$ cat src/rtl/reg_arb_pkg.sv
// Shared types and default sizing for the round-robin register-bank arbiter.
package reg_arb_pkg;

    localparam int unsigned N_REQ_DEF = 4;
    localparam int unsigned DW_DEF    = 8;
    localparam int unsigned AW_DEF    = 2;

    typedef enum logic [1:0] {
        IDLE  = 2'd0,
        GRANT = 2'd1,
        DONE  = 2'd2
    } arb_state_t;

endpackage

$ cat src/rtl/dff_async_vec.sv
// W-bit register with load enable and asynchronous active-low clear; one bank word.
module dff_async_vec #(
    parameter int unsigned W = 8
) (
    input  logic         clk,
    input  logic         clrn,
    input  logic         en,
    input  logic [W-1:0] d,
    output logic [W-1:0] q
);

    always_ff @(posedge clk or negedge clrn) begin
        if (!clrn) begin
            q <= '0;
        end else if (en) begin
            q <= d;
        end
    end

endmodule

$ cat src/rtl/reg_bank_arbiter.sv
// Round-robin arbiter granting N_REQ requesters single-word access to a shared register bank.
module reg_bank_arbiter
    import reg_arb_pkg::*;
#(
    parameter int unsigned N_REQ = N_REQ_DEF,
    parameter int unsigned DW    = DW_DEF,
    parameter int unsigned AW    = AW_DEF
) (
    input  logic                clk,
    input  logic                clrn,
    input  logic [N_REQ-1:0]    req,
    input  logic [N_REQ-1:0]    req_we,
    input  logic [N_REQ*AW-1:0] req_addr,
    input  logic [N_REQ*DW-1:0] req_wdata,
    output logic [N_REQ-1:0]    gnt,
    output logic [N_REQ-1:0]    ack,
    output logic [DW-1:0]       rdata,
    output logic                busy
);

    localparam int unsigned IW    = (N_REQ > 1) ? $clog2(N_REQ) : 1;
    localparam int unsigned DEPTH = 2 ** AW;
    localparam logic [N_REQ-1:0] ONE = N_REQ'(1);

    arb_state_t     state;
    logic [IW-1:0]  ptr;
    logic [IW-1:0]  win;
    logic [IW-1:0]  pick;
    logic [AW-1:0]  sel_addr;
    logic [DW-1:0]  sel_wdata;
    logic           bank_we;
    logic [DW-1:0]  bank_q [DEPTH];

    // First requester at or above p, wrapping modulo N_REQ (safe for non-power-of-2 N_REQ).
    function automatic logic [IW-1:0] rr_pick(input logic [N_REQ-1:0] r, input logic [IW-1:0] p);
        logic [IW-1:0] w;
        logic          hit;
        int unsigned   idx;
        w   = p;
        hit = 1'b0;
        for (int unsigned k = 0; k < N_REQ; k++) begin
            idx = 32'(p) + k;
            if (idx >= N_REQ) begin
                idx = idx - N_REQ;
            end
            if (!hit && r[IW'(idx)]) begin
                w   = IW'(idx);
                hit = 1'b1;
            end
        end
        return w;
    endfunction

    function automatic logic [IW-1:0] next_ptr(input logic [IW-1:0] w);
        return (w == IW'(N_REQ - 1)) ? '0 : w + IW'(1);
    endfunction

    always_comb begin
        pick      = rr_pick(req, ptr);
        sel_addr  = req_addr[win*AW +: AW];
        sel_wdata = req_wdata[win*DW +: DW];
        bank_we   = (state == GRANT) && req_we[win];
    end

    for (genvar i = 0; i < DEPTH; i++) begin : g_bank
        dff_async_vec #(.W(DW)) u_word (
            .clk  (clk),
            .clrn (clrn),
            .en   (bank_we && (sel_addr == AW'(i))),
            .d    (sel_wdata),
            .q    (bank_q[i])
        );
    end

    // IDLE -> GRANT -> DONE; the winner's address, direction and data are taken during GRANT.
    always_ff @(posedge clk or negedge clrn) begin
        if (!clrn) begin
            state <= IDLE;
            ptr   <= '0;
            win   <= '0;
            gnt   <= '0;
            ack   <= '0;
            rdata <= '0;
            busy  <= 1'b0;
        end else begin
            case (state)
                IDLE: begin
                    ack <= '0;
                    if (|req) begin
                        win   <= pick;
                        gnt   <= ONE << pick;
                        busy  <= 1'b1;
                        state <= GRANT;
                    end else begin
                        gnt <= '0;
                    end
                end
                GRANT: begin
                    gnt <= '0;
                    ack <= ONE << win;
                    if (!req_we[win]) begin
                        rdata <= bank_q[sel_addr];
                    end
                    state <= DONE;
                end
                DONE: begin
                    ack   <= '0;
                    ptr   <= next_ptr(win);
                    busy  <= 1'b0;
                    state <= IDLE;
                end
                default: begin
                    gnt   <= '0;
                    ack   <= '0;
                    busy  <= 1'b0;
                    state <= IDLE;
                end
            endcase
        end
    end

endmodule
$ cat config.mk
export PLATFORM = asap7
export DESIGN_NAME = reg_bank_arbiter
export DESIGN_NICKNAME = d
export VERILOG_FILES = /design/src/rtl/reg_arb_pkg.sv /design/src/rtl/dff_async_vec.sv /design/src/rtl/reg_bank_arbiter.sv
export SDC_FILE = /design/constraint.sdc
export NUM_CORES = 1
export LEC_CHECK = 0
export BUFFER_PORTS_ARGS = -buffer_cell BUFx2_ASAP7_75t_R
export CAP_MARGIN = 0
export CORE_MARGIN = 3
export CORE_UTILIZATION = 28
export CORNER = BC
export CTS_BUF_LIST = BUFx16f_ASAP7_75t_R
export DETAILED_ROUTE_END_ITERATION = 8
export HOLD_SLACK_MARGIN = 10.0
export PLACE_DENSITY = 0.56
export SETUP_SLACK_MARGIN = 10.0
export SLEW_MARGIN = 20
export SYNTH_ARGS = -nofsm -noshare
export SYNTH_HDL_FRONTEND = slang
export SYNTH_HIERARCHICAL = 1
export SYNTH_MINIMUM_KEEP_SIZE = 0
export SYNTH_SLANG_ARGS = --single-unit
$ cat constraint.sdc
# times in ps, capacitances in fF
create_clock -name clk -period 291 [get_ports clk]
set_input_delay 43.65 -clock clk [delete_from_list [all_inputs] [get_ports clk]]
set_output_delay 43.65 -clock clk [all_outputs]
set_load 3 [all_outputs]
==> impl_summary.log, run 1 <==
INFO  metric run_status = completed
INFO  metric synth.ff_latch_count = between 50 and 60
INFO  metric globalRouteTotalUtil = about 3.7%
INFO  metric pwr_density_cell = roughly 32000 mW/mm^2
INFO  metric dp_hpwl = about 900 um
INFO  metric area_growth = 18.3%
INFO  metric multiInputGateArea = 22.7 um^2
INFO  metric antenna_left = 0
INFO  metric internal_power = between 1 and 1.5 mW
INFO  metric slew_headroom = roughly two fifths
INFO  metric finalInstanceArea = 58.7 um^2
INFO  metric detail_route.drc_violations = 0
INFO  metric hold_violations = 0
INFO  metric async_reset_ff_share = 100%
INFO  metric period_needed = between 200 and 300 ps
INFO  metric power_leakage = ~28 nW
INFO  metric synth_flop_cell = DFFASRHQNx1
INFO  metric synth_top_cell_by_area = DFFASRHQNx1
INFO  metric synth.yosys.seq_area_share = a little over two fifths
INFO  metric htree_num_levels = 2
INFO  metric end_kind = flip-flop
INFO  metric post-synth-top-count-cell = INVx1
INFO  metric insertedDiodeCount = 0
INFO  metric cts.repair.resized = 0
INFO  metric pwr-share-comb = a little over half
INFO  metric critPathRequiredTime = 310 ps
INFO  metric grt.m3_usage = a little over 6%
INFO  metric p_sw = between 0.7 and 0.8 mW
INFO  metric dr_total_vias = 3373
INFO  metric drive_above_1_share = a little under two fifths
INFO  metric timing_worst_slew_pin_value = ~190 ps
INFO  metric clk_pin_slew = 10 ps
INFO  metric placement_rows = 48
INFO  metric postLayoutCoreUtil = 34.1%
INFO  metric sequential_group_share_of_total_power = roughly a third
INFO  metric worst_path_class_setup = reg -> reg
INFO  metric rsz0062_at_grt = false
INFO  metric period_utilization_post_route = between 80 and 90%
INFO  metric die_height = 19.3 um
INFO  metric post-cts-setup-buffers = 0
INFO  metric synth_cell_count_leaders = 60 x INVx1, 55 x DFFASRHQNx1, 40 x AO21x1
INFO  metric maximum_number_of_pins_on_one_net_before_global_route_repair = 56
INFO  metric filler_cell_count = 843
INFO  metric wirelength_per_cell = roughly 2.0 um
INFO  metric grt_pass1_wl = ~1700 um
INFO  metric gr-max-usage-layer = M2
INFO  metric post_drt_via_cell_ratio = approximately 5.9
INFO  metric ys_top_cells_by_area = DFFASRHQNx1 42%, AO21x1 7.0%, NOR2x1 5.8%, OA21x2 5.8%, INVx1 5.3%
INFO  metric hp-class = reg -> reg
INFO  metric design.die.area = around 370 um^2
INFO  metric syn_area = approximately 50 um^2
INFO  metric starting_density_of_the_core = 28.8%
INFO  metric use_m2 = under 10%
INFO  metric clock_tree_from_tritoncts = done
INFO  metric drt-initial-drc-count = approximately 110
INFO  metric critical_path.startpoint_type = flip-flop
INFO  metric m4_track_usage_gr = about 2.9%
INFO  metric critPathMaxFanout = 16
INFO  metric inserted_clock_buffers = 5
INFO  metric grt_overflow_total = 0
INFO  metric maxCapViolations = 0
INFO  metric vias_in_the_first_global_route = ~3200
INFO  metric postPlaceCellArea = roughly 57 um^2
INFO  metric sequential_cell_area = 20.8 um^2
INFO  metric synthCells = about 370
INFO  metric synth_top_area_share = a little over two fifths
INFO  metric max-vdd-ir-drop = 6440 uV
INFO  metric number_of_top_level_pins = between 60 and 70
INFO  metric switching_share = about two fifths
INFO  metric max_slew_violation_total_from_the_final_report = 0
INFO  metric report.final.setup_viol = 0
INFO  metric totalWireLength = 1130 um
INFO  metric number_of_buffers_on_the_longest_clock_path = 2
INFO  metric ys_types = 33
INFO  metric p_clk_share = 14.2%
INFO  metric finalSetupTns = 0 ps
INFO  metric die_width = roughly 19 um
INFO  metric core-area = 172 um^2
INFO  metric max_clock_freq = about 4 GHz
INFO  metric cts.sinks = 55
INFO  metric timing.clock.skew = roughly 2.4 ps
INFO  metric synthesis.area_per_instance = approximately 0.14 um^2
INFO  metric synthesis_warnings = 36
INFO  metric cts.root.buffer_cell = BUFx16f
INFO  metric fin_nets = between 500 and 600
INFO  metric placement.io_buffers = between 60 and 70
INFO  metric gp_routability_congestion = 0.528
INFO  metric cts-hold-fix-buffers = 0
INFO  metric worst_skew_pair.late_latency = ~34 ps
INFO  metric crit_arrival = between 200 and 300 ps
INFO  metric firstDrtPassIters = 4
cells in the final DEF (no fill, tap or decap), drive strengths merged:
cell and count:
XOR2 1, NAND3 1, OAI21 1, TIEHI 55, INV 66, AO22 6
OR4 2, OA31 6, BUF 77, AO21 52, AO32 3, DFFASRHQN 55
NAND2 12, AOI21 2, OR2 9, OA21 28, AO221 2, AND4 2
OR3 5, AND3 15, OA211 8, AND2 26, AOI211 2, NOR2 33
OAI22 2, AO211 4
cell type report:
| type | count | share of cell area (%) |
|---|---|---|
| Multi-Input combinational cell | 222 | 38.7 |
| Sequential cell | 55 | 35.5 |
| Timing Repair Buffer | 72 | 9.09 |
| Inverter | 63 | 4.82 |
| Tap cell | 96 | 4.77 |
| Tie cell | 55 | 4.10 |
| Clock buffer | 5 | 2.73 |
| Clock inverter | 3 | 0.323 |
layer usage:
metal  routed length [um]  up-vias
M2                    430     1839
M6                      0        0
M4                    163       35
M3                    467      147
M1                      -     1352
M5                     70        0
M7                      0        -
critical path: stages, from the launching register on:
cell	delay, ps
DFFASRHQNx1	71
INVx3	23
AO211x2	39
AND4x1	36
AND2x2	40
AO21x2	23
path summary, 6_finish.rpt:
path | end | cells past startpoint | slack [ps] | start
worst min register to register | gnt[2] | 1 | 39 | gnt[2]
max in group asynchronous | win[1] | 1 | 204 | clrn
worst max register to register | g_bank[3].u_word/q[6] | 5 | 39 | win[1]
worst max-delay path | g_bank[3].u_word/q[6] | 5 | 39 | win[1]
worst min-delay path | gnt[2] | 1 | 39 | gnt[2]
min in group asynchronous | rdata[3] | 1 | 43 | clrn
cells by family (layout without fill, tap and decap cells):
kind of cell | Yosys count | in the layout | synth area share (%)
AOI/OAI and AO/OA | 116 | 116 | 26.5
and+or+nand+nor | 105 | 105 | 18.9
buffers and inverters | 85 | 143 | 11.8
DFF | 55 | 55 | 42.0
other | 5 | 55 | 0.441
xor gates and xnor gates | 1 | 1 | 0.323
flip-flops by register name, indices dropped and copies added, names as in the netlist:
signal / flops
g_bank.u_word/q: 32
rdata: 8
ack: 4
gnt: 4
ptr: 2
state: 2
win: 2
busy: 1
metrics by stage:
stage,cells,hold WS [ps],setup WS (ps),power [mW]
detailed placement,563,39.0,42.0,1.65
CTS,571,39.2,39.0,1.92
global placement,563,38.6,47.4,1.64
global route,571,40.5,30.4,1.98
finish,571,39.4,39.0,1.90
floorplan,417,26.7,69.2,1.54
power by group through the flow:
stage / clock network, mW / logic, mW / registers, mW
after floorplan: 0 / 0.956 / 0.586
after global placement: 0 / 1.02 / 0.617
after detailed placement: 0 / 1.03 / 0.618
after CTS: 0.273 / 1.03 / 0.614
after global routing: 0.281 / 1.08 / 0.623
final: 0.270 / 1.02 / 0.613
(Power assumes the default switching activity.)
==> run 2, diff against run 1 <==
CORE_UTILIZATION = 39   (was 28)
PLACE_DENSITY = 0.7   (was 0.56)
==> impl_summary.log, run 2 (synthesis gave the netlist of run 1 again) <==
INFO  metric run_status = completed
INFO  metric hold-path-cell-count = 1 (unchanged)
INFO  metric postPlaceCellArea = 56.5 um^2 (-0.82%)
INFO  metric rsz0062_at_grt = false
INFO  metric r2r_cells = 5 (unchanged)
INFO  metric critPathRequiredTime = 309 ps (about the same)
INFO  metric routed-wl-m4 = 208 um (+28%)
INFO  metric largestRegisters = g_bank.u_word/q: 32 flops, rdata: 8 flops
INFO  metric pwr_density_cell = 32600 mW/mm^2 (+0.75%)
INFO  metric cts-hold-fix-buffers = 0 (unchanged)
INFO  metric slew_headroom = 41.0% (+1.6 points)
INFO  metric critPathMaxFanout = 16 (unchanged)
INFO  metric cts.sinks = 55 (unchanged)
INFO  metric cts.root.buffer_cell = BUFx16f
INFO  metric die_height = 17.3 um (-11%)
INFO  metric post_drt_via_cell_ratio = 6.31 (+6.8%)
INFO  metric placement.io_buffers = 66 (unchanged)
INFO  metric maximum_number_of_pins_on_one_net_before_global_route_repair = 56 (unchanged)
INFO  metric sequential_group_share_of_total_power = 32.2% (about the same)
INFO  metric p_sw = 0.730 mW (-0.10%)
INFO  metric grt_overflow_total = 0 (unchanged)
INFO  metric maxCapViolations = 0 (unchanged)
INFO  metric routed-wl-m3 = 441 um (-5.6%)
INFO  metric power_leakage = 28.0 nW (unchanged)
INFO  metric layout.cells.most_common = BUFx2
INFO  metric routedLengthm2 = 386 um (-10%)
INFO  metric dp.cells = 547 (-2.8%)
INFO  metric starting_density_of_the_core = 40.9% (+12 points)
INFO  metric filler_cell_count = 621 (-26%)
INFO  metric period_utilization_post_route = 85.2% (-1.4 points)
INFO  metric design.die.area = 299 um^2 (-20%)
INFO  metric clk_pin_slew = 10 ps (about the same)
INFO  metric dp_hpwl = 876 um (-5.2%)
INFO  metric timing_worst_slew_pin_value = 189 ps (-5.12 ps)
INFO  metric detail_route.drc_violations = 0 (unchanged)
INFO  metric number_of_flip_flops_in_the_largest_register = 32 (unchanged)
INFO  metric number_of_top_level_pins = 67 (unchanged)
INFO  metric internal_power = 1.17 mW (about the same)
INFO  metric critical-path-max-stage-delay = 68 ps (-3 ps)
INFO  metric totalWireLength = 1090 um (-3.4%)
INFO  metric finalInstanceArea = 58.3 um^2 (-0.79%)
INFO  metric largest-register = g_bank.u_word/q
INFO  metric pwr-share-comb = 53.7% (about the same)
INFO  metric power_consumption = 1.90 mW (about the same)
INFO  metric worst_skew_pair.late_latency = 34 ps (about the same)
INFO  metric max_slew_violation_total_from_the_final_report = 0 (unchanged)
INFO  metric area_growth = 17.4%
INFO  metric drive_above_1_share = 37.1% (unchanged)
INFO  metric critical_path.startpoint_type = flip-flop
INFO  metric timing.clock.skew = 2.68 ps (+0.315 ps)
INFO  metric max-vdd-ir-drop = 12200 uV (+90%)
INFO  metric cts.repair.resized = 0 (unchanged)
INFO  metric gp_routability_congestion = 0.580 (+9.9%)
INFO  metric placement.setup.worst_slack = 49.4 ps (+7.40 ps)
INFO  metric final_worst_slack = 43.0 ps (+3.96 ps)
INFO  metric finalSetupTns = 0 ps (unchanged)
INFO  metric wirelength_per_cell = 1.97 um (-0.66%)
INFO  metric p_clk_share = 14.1% (about the same)
INFO  metric clock_tree_from_tritoncts = done
INFO  metric max_clock_freq = 4.03 GHz (+1.6%)
INFO  metric hold_violations = 0 (unchanged)
INFO  metric die_width = 17.3 um (-11%)
INFO  metric hp-class = reg -> reg
INFO  metric final_cells = 555 (-2.8%)
INFO  metric postLayoutCoreUtil = 48.0% (+14 points)
INFO  metric firstDrtPassIters = 2 (-2)
INFO  metric end_kind = flip-flop
INFO  metric antenna_left = 0 (unchanged)
INFO  metric report.final.setup_viol = 0 (unchanged)
INFO  metric top_layer_used = M5
INFO  metric crit_chain = INVx3 -> AO211x2 -> AND4x1 -> AND2x2 -> AO21x2
INFO  metric fin_worst_hold_slack = 38.6 ps (-0.744 ps)
INFO  metric vias_in_the_first_global_route = 3288 (+2.1%)
INFO  metric post-cts-setup-buffers = 0 (unchanged)
INFO  metric fin_nets = 524 (unchanged)
INFO  metric number_of_buffers_on_the_longest_clock_path = 2 (unchanged)
INFO  metric crit_arrival = 266 ps (-4 ps)
INFO  metric globalRouteTotalUtil = 4.46% (+0.73 points)
INFO  metric insertedDiodeCount = 0 (unchanged)
INFO  metric period_needed = 248 ps (-3.96 ps)
INFO  metric switching_share = 38.4% (about the same)
INFO  metric htree_num_levels = 2 (unchanged)
INFO  metric inserted_clock_buffers = 5 (unchanged)
INFO  metric worst_path_cell_with_the_longest_stage_delay = DFFASRHQNx1
INFO  metric core-area = 121 um^2 (-30%)
INFO  metric final_cell_mix = 66 x BUFx2, 61 x INVx1, 55 x DFFASRHQNx1, 55 x TIEHIx1, 40 x AO21x1
INFO  metric placement_rows = 40 (-17%)
INFO  metric grt_pass1_wl = 1730 um (-0.40%)
INFO  metric dr_total_vias = 3500 (+3.8%)
INFO  metric drt-initial-drc-count = 94 (-17%)
INFO  metric worst_path_class_setup = reg -> reg
-- run 2: metal layers --
metal  global-route usage (%)  up-vias
M1                          -     1352
M7                          0        -
M4                       3.85       37
M2                       9.25     1884
M3                       7.37      227
M5                       1.74        0
M6                          0        0
-- run 2: area by class of cell --
class / count / area [um^2] / share of cell area [%]
clock buffer: 5 / 1.60 / 2.75
inverter: 63 / 2.83 / 4.85
sequential: 55 / 20.8 / 35.8
multi-input combinational: 222 / 22.7 / 39.0
tap: 80 / 2.33 / 4.00
tie: 55 / 2.41 / 4.13
timing repair buffer: 72 / 5.34 / 9.16
clock inverter: 3 / 0.190 / 0.325
-- run 2: worst paths after layout --
| kind | start | to | slack (ps) |
|---|---|---|---|
| setup / recovery | win[1] | g_bank[3].u_word/q[6] | 43 |
| hold / removal | gnt[0] | gnt[0] | 39 |
| setup reg to reg | win[1] | g_bank[3].u_word/q[6] | 43 |
| hold reg to reg | gnt[0] | gnt[0] | 39 |
| max in group asynchronous | clrn | gnt[0] | 207 |
| min in group asynchronous | clrn | rdata[5] | 43 |
-- run 2: critical path: cells and delay by family (launching register included) --
family	cells	cell delay, ps
compound gates	2	61
buf+inv	1	23
flops	1	68
simple gates	2	76
-- run 2: power groups by stage --
stage	clock, mW	sequential [mW]	combinational [mW]
after floorplan	0	0.586	0.956
after global placement	0	0.614	1.02
after detailed placement	0	0.616	1.02
after CTS	0.270	0.611	1.03
after global routing	0.278	0.620	1.08
final	0.268	0.611	1.02
